File: src/rtl/dft_scan_scheduler.sv
// Scan-chain dump scheduler: serves every chain enabled in chain_mask in ascending index order.
// Optional watchdog abort is compiled in with `define DFT_SCHED_TIMEOUT_EN.
module dft_scan_scheduler #(
    parameter int unsigned p_sc_nbr  = 16,
    parameter int unsigned p_timeout = 255
) (
    input  logic                clk,
    input  logic                reset,
    input  logic                start,
    input  logic [p_sc_nbr-1:0] chain_mask,
    output logic                busy,
    output logic                done,
    output logic                err,
    output logic [p_sc_nbr-1:0] dft_val_op,
    input  logic [p_sc_nbr-1:0] dft_op_ack,
    input  logic [p_sc_nbr-1:0] dft_output_strobe,
    input  logic [p_sc_nbr-1:0] dft_op_commit,
    output logic [p_sc_nbr-1:0] dft_commit_ack,
    output logic                rf_wen,
    output logic [3:0]          rf_wr_idx,
    output logic [7:0]          word_cnt
);

    typedef enum logic [2:0] {
        IDLE,
        SELECT,
        REQ,
        CAPTURE,
        ACK,
        DONE
    } state_t;

    state_t state, next_state;

    logic [p_sc_nbr-1:0] pending;
    logic [p_sc_nbr-1:0] sel_oh;
    logic [p_sc_nbr-1:0] next_oh;
    logic [p_sc_nbr-1:0] val_op_nxt;
    logic [p_sc_nbr-1:0] commit_ack_nxt;
    logic [3:0]          low_idx;
    logic                busy_nxt;
    logic                done_nxt;
    logic                ack_sel;
    logic                strobe_sel;
    logic                commit_sel;
    logic                timeout;

    function automatic logic [p_sc_nbr-1:0] chain_onehot(input logic [3:0] idx);
        logic [p_sc_nbr-1:0] oh;
        oh = '0;
        for (int unsigned i = 0; i < p_sc_nbr; i++) begin
            oh[i] = (idx == 4'(i));
        end
        return oh;
    endfunction

    // Scan from the top down so the lowest pending index is the last one written.
    always_comb begin
        low_idx = '0;
        for (int unsigned i = p_sc_nbr; i > 0; i--) begin
            if (pending[i-1]) begin
                low_idx = 4'(i - 1);
            end
        end
    end

    assign sel_oh     = chain_onehot(rf_wr_idx);
    assign ack_sel    = |(dft_op_ack & sel_oh);
    assign strobe_sel = |(dft_output_strobe & sel_oh);
    assign commit_sel = |(dft_op_commit & sel_oh);

`ifdef DFT_SCHED_TIMEOUT_EN
    localparam logic [7:0] WD_LAST = 8'(p_timeout - 1);

    logic [7:0] wd_cnt;
    logic       err_q;

    // An abort only fires in a cycle that makes no progress on the selected chain.
    assign timeout = (wd_cnt == WD_LAST) &&
                     (((state == REQ) && !ack_sel) ||
                      ((state == CAPTURE) && !commit_sel && !strobe_sel));

    always_ff @(posedge clk or negedge reset) begin
        if (!reset) begin
            wd_cnt <= '0;
        end else if (((next_state == REQ) && (state != REQ)) ||
                     ((next_state == CAPTURE) && (state != CAPTURE)) ||
                     ((state == CAPTURE) && strobe_sel)) begin
            wd_cnt <= '0;
        end else if (((state == REQ) || (state == CAPTURE)) && (wd_cnt != 8'hFF)) begin
            wd_cnt <= wd_cnt + 8'd1;
        end
    end

    always_ff @(posedge clk or negedge reset) begin
        if (!reset) begin
            err_q <= 1'b0;
        end else if ((state == IDLE) && start) begin
            err_q <= 1'b0;
        end else if (timeout) begin
            err_q <= 1'b1;
        end
    end

    assign err = err_q;
`else
    assign timeout = 1'b0;
    assign err     = 1'b0;
`endif

    always_ff @(posedge clk or negedge reset) begin
        if (!reset) begin
            state <= IDLE;
        end else begin
            state <= next_state;
        end
    end

    always_comb begin
        next_state = state;
        case (state)
            IDLE:    if (start) next_state = SELECT;
            SELECT:  next_state = (pending == '0) ? DONE : REQ;
            REQ: begin
                if (ack_sel) begin
                    next_state = CAPTURE;
                end else if (timeout) begin
                    next_state = SELECT;
                end
            end
            CAPTURE: begin
                if (commit_sel) begin
                    next_state = ACK;
                end else if (timeout) begin
                    next_state = SELECT;
                end
            end
            ACK:     next_state = SELECT;
            DONE:    next_state = IDLE;
            default: next_state = IDLE;
        endcase
    end

    // Registered outputs are computed from next_state so they line up with the state they belong to.
    always_comb begin
        rf_wen         = (state == CAPTURE) && strobe_sel;
        next_oh        = (state == SELECT) ? chain_onehot(low_idx) : sel_oh;
        val_op_nxt     = (next_state == REQ) ? next_oh : '0;
        commit_ack_nxt = (next_state == ACK) ? sel_oh : '0;
        busy_nxt       = (next_state != IDLE);
        done_nxt       = (next_state == DONE);
    end

    always_ff @(posedge clk or negedge reset) begin
        if (!reset) begin
            dft_val_op     <= '0;
            dft_commit_ack <= '0;
            busy           <= 1'b0;
            done           <= 1'b0;
        end else begin
            dft_val_op     <= val_op_nxt;
            dft_commit_ack <= commit_ack_nxt;
            busy           <= busy_nxt;
            done           <= done_nxt;
        end
    end

    always_ff @(posedge clk or negedge reset) begin
        if (!reset) begin
            pending   <= '0;
            rf_wr_idx <= '0;
            word_cnt  <= '0;
        end else begin
            case (state)
                IDLE: begin
                    if (start) begin
                        pending  <= chain_mask;
                        word_cnt <= '0;
                    end
                end
                SELECT: begin
                    if (pending != '0) begin
                        rf_wr_idx <= low_idx;
                        word_cnt  <= '0;
                    end
                end
                REQ: begin
                    if (timeout) begin
                        pending <= pending & ~sel_oh;
                    end
                end
                CAPTURE: begin
                    if (strobe_sel && (word_cnt != 8'hFF)) begin
                        word_cnt <= word_cnt + 8'd1;
                    end
                    if (timeout) begin
                        pending <= pending & ~sel_oh;
                    end
                end
                ACK: pending <= pending & ~sel_oh;
                default: ;
            endcase
        end
    end

endmodule
File: config.mk
export PLATFORM = ihp-sg13g2
export DESIGN_NAME = dft_scan_scheduler
export DESIGN_NICKNAME = d
export VERILOG_FILES = /design/src/rtl/dft_scan_scheduler.sv
export SDC_FILE = /design/constraint.sdc
export NUM_CORES = 1
export LEC_CHECK = 0
export BUFFER_PORTS_ARGS = -buffer_cell sg13g2_buf_2
export CAP_MARGIN = 0
export CORE_ASPECT_RATIO = 1.75
export CORE_MARGIN = 17
export CORE_UTILIZATION = 50
export CTS_CLUSTER_DIAMETER = 120
export DETAILED_ROUTE_END_ITERATION = 8
export GPL_TIMING_DRIVEN = 1
export MAX_ROUTING_LAYER = Metal4
export PLACE_DENSITY = 0.77
export SYNTH_ARGS = -nofsm -noshare
export SYNTH_HDL_FRONTEND = slang
export SYNTH_SLANG_ARGS = --single-unit
File: constraint.sdc
create_clock -name clk -period 2.6 [get_ports clk]
set_clock_uncertainty 0.1 [all_clocks]
set_input_delay 0 -clock clk [delete_from_list [all_inputs] [get_ports clk]]
set_output_delay 0 -clock clk [all_outputs]
set_load 0.005 [all_outputs]
# Yosys cells after proc, flatten, opt, wreduce, memory -nomap -nowiden
# Index checks and enable logic that the tools add are counted.
dict set report classes {
  add_sub_neg 1
  n_eq_ne 41
  muxes 30
  bitwise_logic 5
  n_reduce_logical 16
}
# cell count
set op_table {}
lappend op_table {{$and 16x16->16} 4}
lappend op_table {{$eq 4x4->1 const B} 16}
lappend op_table {{$mux 16} 4}
lappend op_table {{$mux 4} 16}
lappend op_table {{$reduce_or 16->1} 3}
lappend op_table {{$eq 4x3->1 const B} 8}
lappend op_table {{$pmux 16 s2} 1}
lappend op_table {{$mux 8} 3}
lappend op_table {{$pmux 8 s3} 1}
lappend op_table {{$eq 4x2->1 const B} 4}
lappend op_table {{$logic_not 16->1} 1}
lappend op_table {{$not 16->16} 1}
lappend op_table {{$reduce_bool 16->1} 1}
lappend op_table {{$pmux 3 s5} 1}
lappend op_table {{$mux 3} 4}
lappend op_table {{$eq 3x2->1 const B} 3}
lappend op_table {{$eq 3x3->1 const B} 3}
lappend op_table {{$add 8x1->8 const B} 1}
lappend op_table {{$eq 4x1->1 const B} 2}
lappend op_table {{$logic_not 4->1} 2}
lappend op_table {{$ne 8x8->1 const B} 1}
lappend op_table {{$reduce_bool 3->1} 2}
lappend op_table {{$ne 2x1->1 const B} 2}
lappend op_table {{$reduce_and 2->1} 2}
lappend op_table {{6 further kinds} 7}
dict set report word_totals {
  output_inout_bits 48
  reg_bits 65
  word_cells 101
}

# Logic depth before layout (Yosys ltp)
dict set report logic_depth {
  depth_word 19
  depth_mapped 10
  depth_no_buf 6
}

# Least setup slack after synthesis
# Ideal clock, no wire load.
dict set report synth_path {
  kind {register to register}
  from {reg rf_wr_idx[3]}
  to {reg state[2]}
  arrival_time_ns 1.227
  setup_time_ns 0.121
  required_time_ns 2.379
  stages_incl_launch_ff 11
  n_path_buf 4
  period_less_slack_ns 1.448
  path_slack_ns 1.152
  cell_sequence {dfrbpq_1 > buf_4 > buf_2 > mux2_1 > a21oi_1 > a22oi_1 > nor4_1 > nand2b_1 > buf_2 > buf_2 > nand2b_1}
}
dict set report synth_between {
  elab_chain_len 5
  elab_cells_between_ends 23
  classes_between {15 x eq/ne; 3 x mux; 2 x bitwise; 3 x reduce/logical}
}
# item line
set synth_lines {}
lappend synth_lines {{from (decl)} 20} ;# output logic [3:0] rf_wr_idx,
lappend synth_lines {{from (signal assigned)} 183} ;# rf_wr_idx <= low_idx;
lappend synth_lines {{$eq 4x1->1 (tied with other cells)} 52} ;# oh[i] = (idx == 4'(i));
lappend synth_lines {{$and 16x16->16, on equally long branches} {70, 68}}
lappend synth_lines {{$reduce_or 16->1, on equally long branches} {70, 68}}
lappend synth_lines {{$mux 3, on equally long branches} {132, 125}}
lappend synth_lines {{$pmux 3 s5 (*)} 121} ;# case (state)
lappend synth_lines {{named net next_state[2]} 33} ;# state_t state, next_state;
lappend synth_lines {{to (signal assigned)} 115} ;# state <= next_state;
lappend synth_lines {{to (decl)} 33}
# The timed path passes the listed nets; every way through them passes the cells marked *.
# A chain may end at the register's enable or synchronous reset.

# Final worst setup path
dict set report layout_path {
  from {reg rf_wr_idx[3]}
  to {out rf_wen}
}
dict set report layout_between {
  elab_chain_len 4
  elab_cells_between_ends 19
  classes_between {15 x eq/ne; 1 x bitwise; 3 x reduce/logical}
}
# item line
set layout_lines {}
lappend layout_lines {{$eq 4x1->1 (tied with other cells)} 52}
lappend layout_lines {{$and 16x16->16 (*)} 69} ;# assign strobe_sel = |(dft_output_strobe & sel_oh);
lappend layout_lines {{$reduce_or 16->1 (*)} 69}
lappend layout_lines {{$logic_and 1x1->1 (*)} 146} ;# rf_wen = (state == CAPTURE) && strobe_sel;
lappend layout_lines {{to (decl)} 19} ;# output logic rf_wen,
# Every way passes the cells marked *; elsewhere a longest branch is shown, timed or not.

==> run_results.csv <==
group,metric,value,unit
floorplanning,die_w,123.3,um
synth,syn_inst,454,
synth,ys_types,31,
power_and_ir_drop,seq_power_share,0.397,
cells_and_area,final_cells,621,
sta,fin_setup_tns,0,ns
clock_network,clock_latency,0.30,ns
worst_setup_path,max_stage_delay,0.20,ns
sta,finalSetupViolations,0,
cells_and_area,area_growth,29.49,%
clock_network,clkSlewWorstSetupHoldPaths,0.03,ns
power_and_ir_drop,internal_power,0.003194,W
sta,relSlewSlack,0.7989,
grt,grt_pass1_vias,3855,
floorplanning,rows,40,
synth,yosys_warnings,1,
drt,ant_nets,0,
place,dp_slack,0.6815,ns
clock_network,cts_htree_levels,4,
drt,avgRoutedWirePerCell,26.58,um
synth,synth_nets,521,
floorplanning,die_y,190.3,um
place,finalWeightedCongestion,0.8016,
power_and_ir_drop,power_density,515.0,mW/mm^2
worst_setup_path,crit_path_end_kind,"output port",
drt,drc,0,
sta,fin_crit_sh,0.7846,
drt,drt_pre_antenna_iters,5,
clock_network,cts_tree,"done",
run_status,outcome,"complete, but fails checks",
power_and_ir_drop,power_frac_clock,0.280,
min_path,whs_path_depth,6,
grt,grt_start_max_net_pins,17,
place,io_buffers,113,
drt,finalWirelength,16.51,mm
synth,synth-seq-cells,65,
grt,grt_pass1_wl,25.88,mm
min_path,hold_start,"dft_op_ack[0]",
clock_network,cts.sinks,65,
grt,grtUsageTotal,0.1383,
power_and_ir_drop,p_sw,0.001459,W
floorplanning,start_util,0.5197,
sta,drv_fanout,1,
sta,setup_slack,0.5601,ns
worst_setup_path,worst-endpoint-required,2.50,ns
clock_network,cts_setup_buffers,0,
place,dp_hpwl,12.82,mm
worst_setup_path,r2r_cells,7,
cells_and_area,fill_cells,647,
run_status,violations,"fanout limit",
cells_and_area,final_nets,675,
sta,hold_ws,0.03237,ns
floorplanning,tapCellCount,0,
synth,ys_seq_area_frac,0.4564,
power_and_ir_drop,p_leak,342.8,nW
floorplanning,die_area,0.02346,sq mm
drt,vias_per_cell,6.293,
drt,drtIter0Drc,445,
min_path,min_to,"dft_val_op[5]",
cells_and_area,final-seq-area,0.003184,sq mm
cells_and_area,diodes,0,
power_and_ir_drop,combPwrFrac,0.324,
worst_setup_path,ff2ff_setup_slack,0.60,ns
cells_and_area,multiInputGateArea,0.003190,sq mm
sta,hold_viol_final,0,
worst_setup_path,worstSetupPathType,"reg -> out",
sta,slew_violations,0,
flow_run,cap_violations,0,
worst_setup_path,slowest_stage,"dfrbpq_1",
sta,rsz0062_at_grt,"no",
worst_setup_path,cpMostUsedCell,"buf_1",
worst_setup_path,cp-start-kind,"flip-flop",
synth,postSynthAreaPerCell,15.37,sq um
worst_setup_path,worstPathMaxFanout,8,
worst_setup_path,worstPathArrival,1.94,ns
clock_network,clockBufferDepth,2,
grt,grt_antenna_before_repair,0,
power_and_ir_drop,ir_worst_vdd,9.165,mV
synth,synth_area,0.006978,sq mm
floorplanning,core_area,0.01343,sq mm
sta,fmax,0.4902,GHz
sta,tightest_slew,0.5043,ns
grt,grt-ovfl-total,0,
clock_network,cts_buffers,17,
place,place_inst,568,
min_path,hold_class,"in -> reg",
floorplanning,io_pins,115,
power_and_ir_drop,swShare,0.3135,
sta,fin_crit,2.040,ns
clock_network,cts_root_buf,"buf_8",
worst_setup_path,r2r_end,"word_cnt[3]",
worst_setup_path,crit_chain,"buf_1, buf_1, mux2_1, a221oi_1, a21o_1, nand3_1, buf_1, buf_1, and2_1, buf_2",
cells_and_area,drive_above_1_share,0.2254,
drt,route.vias.total,3908,
worst_setup_path,r2r-start,"pending[7]",
worst max-delay path, delay by kind of cell, from the launching register on:
kind                   cells  cell delay, ns
AOI/OAI and AO/OA          2            0.25
muxes                      1            0.19
DFF                        1            0.20
and+or+nand+nor            2            0.23
buffers and inverters      5            0.75
repair_timing:
action                    CTS  global route
hold endpoints to repair   26             0
gates resized for setup     0             0
hold buffers               21             0
routing by layer:
metal	track usage	vias up	wire length (um)
Metal5	-	-	0
Metal4	0.01107	0	1044
Metal3	0.1285	139	6391
Metal2	0.2789	1810	9069
Metal1	-	1959	-
Yosys cell counts:
cell / count / area, sq um
nand2b_1: 8 / 72.58
and3_1: 3 / 38.10
nor2b_1: 19 / 172.4
nand2_1: 31 / 225.0
and4_1: 3 / 43.55
a221oi_1: 8 / 116.1
nor2_2: 1 / 10.89
nand4_1: 6 / 65.32
buf_8: 5 / 117.9
inv_1: 29 / 157.9
a21oi_2: 1 / 14.52
nor4_2: 6 / 130.6
nor3_2: 2 / 32.66
or3_1: 1 / 12.70
nor4_1: 7 / 76.20
nor2_1: 47 / 341.1
o21ai_1: 36 / 326.6
buf_2: 9 / 81.65
or2_1: 3 / 27.22
dfrbpq_1: 65 / 3184
a22oi_1: 33 / 358.0
tielo: 1 / 7.258
mux2_1: 12 / 217.7
a21o_1: 12 / 152.4
buf_4: 7 / 101.6
a21oi_1: 25 / 226.8
buf_1: 19 / 137.9
nand3b_1: 8 / 101.6
and2_1: 10 / 90.72
nor3_1: 24 / 217.7
nand3_1: 13 / 117.9
worst max-delay path by stage:
stage,start,end,depth (start not counted)
5_1_grt,rf_wr_idx[3],rf_wen,10
3_5_place_dp,pending[7],word_cnt[3],7
2_1_floorplan,rf_wr_idx[3],state[2],10
4_1_cts,rf_wr_idx[3],rf_wen,10
3_3_place_gp,rf_wr_idx[3],word_cnt[0],10
6_report,rf_wr_idx[3],rf_wen,10
state kept, by name, summed over array words and instances (netlist names):
register / count
dft_commit_ack: 16
word_cnt: 8
busy: 1
pending: 16
done: 1
state: 3
dft_val_op: 16
rf_wr_idx: 4
stage by stage:
step                power (W)  instance area, sq um  utilization
floorplan            0.003004                  6978            -
finish               0.004653                  9036       0.6730
global placement     0.003253                  7862       0.5855
CTS                  0.004644                  9036       0.6730
global route         0.004898                  9036       0.6730
detailed placement   0.003286                  7862       0.5855
cell families after synthesis:
kind of cell,Yosys count,share of synthesized area
buffers and inverters,69,0.08556
AO/OA/AOI/OAI,115,0.1712
AND/OR/NAND/NOR,192,0.2546
other,1,0.001040
flip-flops,65,0.4564
multiplexers,12,0.03121
area by class of cell:
| type | instances | share of cell area |
|---|---|---|
| multi-input cells | 319 | 0.3530 |
| flip-flops and latches | 65 | 0.3524 |
| repair buffers | 175 | 0.1843 |
| clock buffers | 17 | 0.08293 |
| inverters | 29 | 0.01747 |
| clock inverters | 15 | 0.009036 |
| tie cells | 1 | 0.0008032 |
power groups by stage:
stage | Combinational, W | Sequential [W] | Clock [W]
2_1_floorplan | 0.00122 | 0.00179 | 0
3_3_place_gp | 0.00141 | 0.00184 | 0
3_5_place_dp | 0.00144 | 0.00185 | 0
4_1_cts | 0.00148 | 0.00184 | 0.00132
5_1_grt | 0.00167 | 0.00187 | 0.00136
6_report | 0.00151 | 0.00185 | 0.00130
cell usage in the layout, fill, tap and decap left out, drive strengths merged:
cell         instances
nand2               31
tielo                1
nor2b               19
and2                10
a22oi               33
nand4                6
nand3b               8
o21ai               36
or3                  1
a21o                12
nor4                13
or2                  3
a221oi               8
dlygate4sd3         21
inv                 44
and4                 3
nor2                48
and3                 3
buf                171
nor3                26
dfrbpq              65
nand2b               8
a21oi               26
mux2                12
nand3               13
No activity file was read; power rests on OpenSTA's default activity.
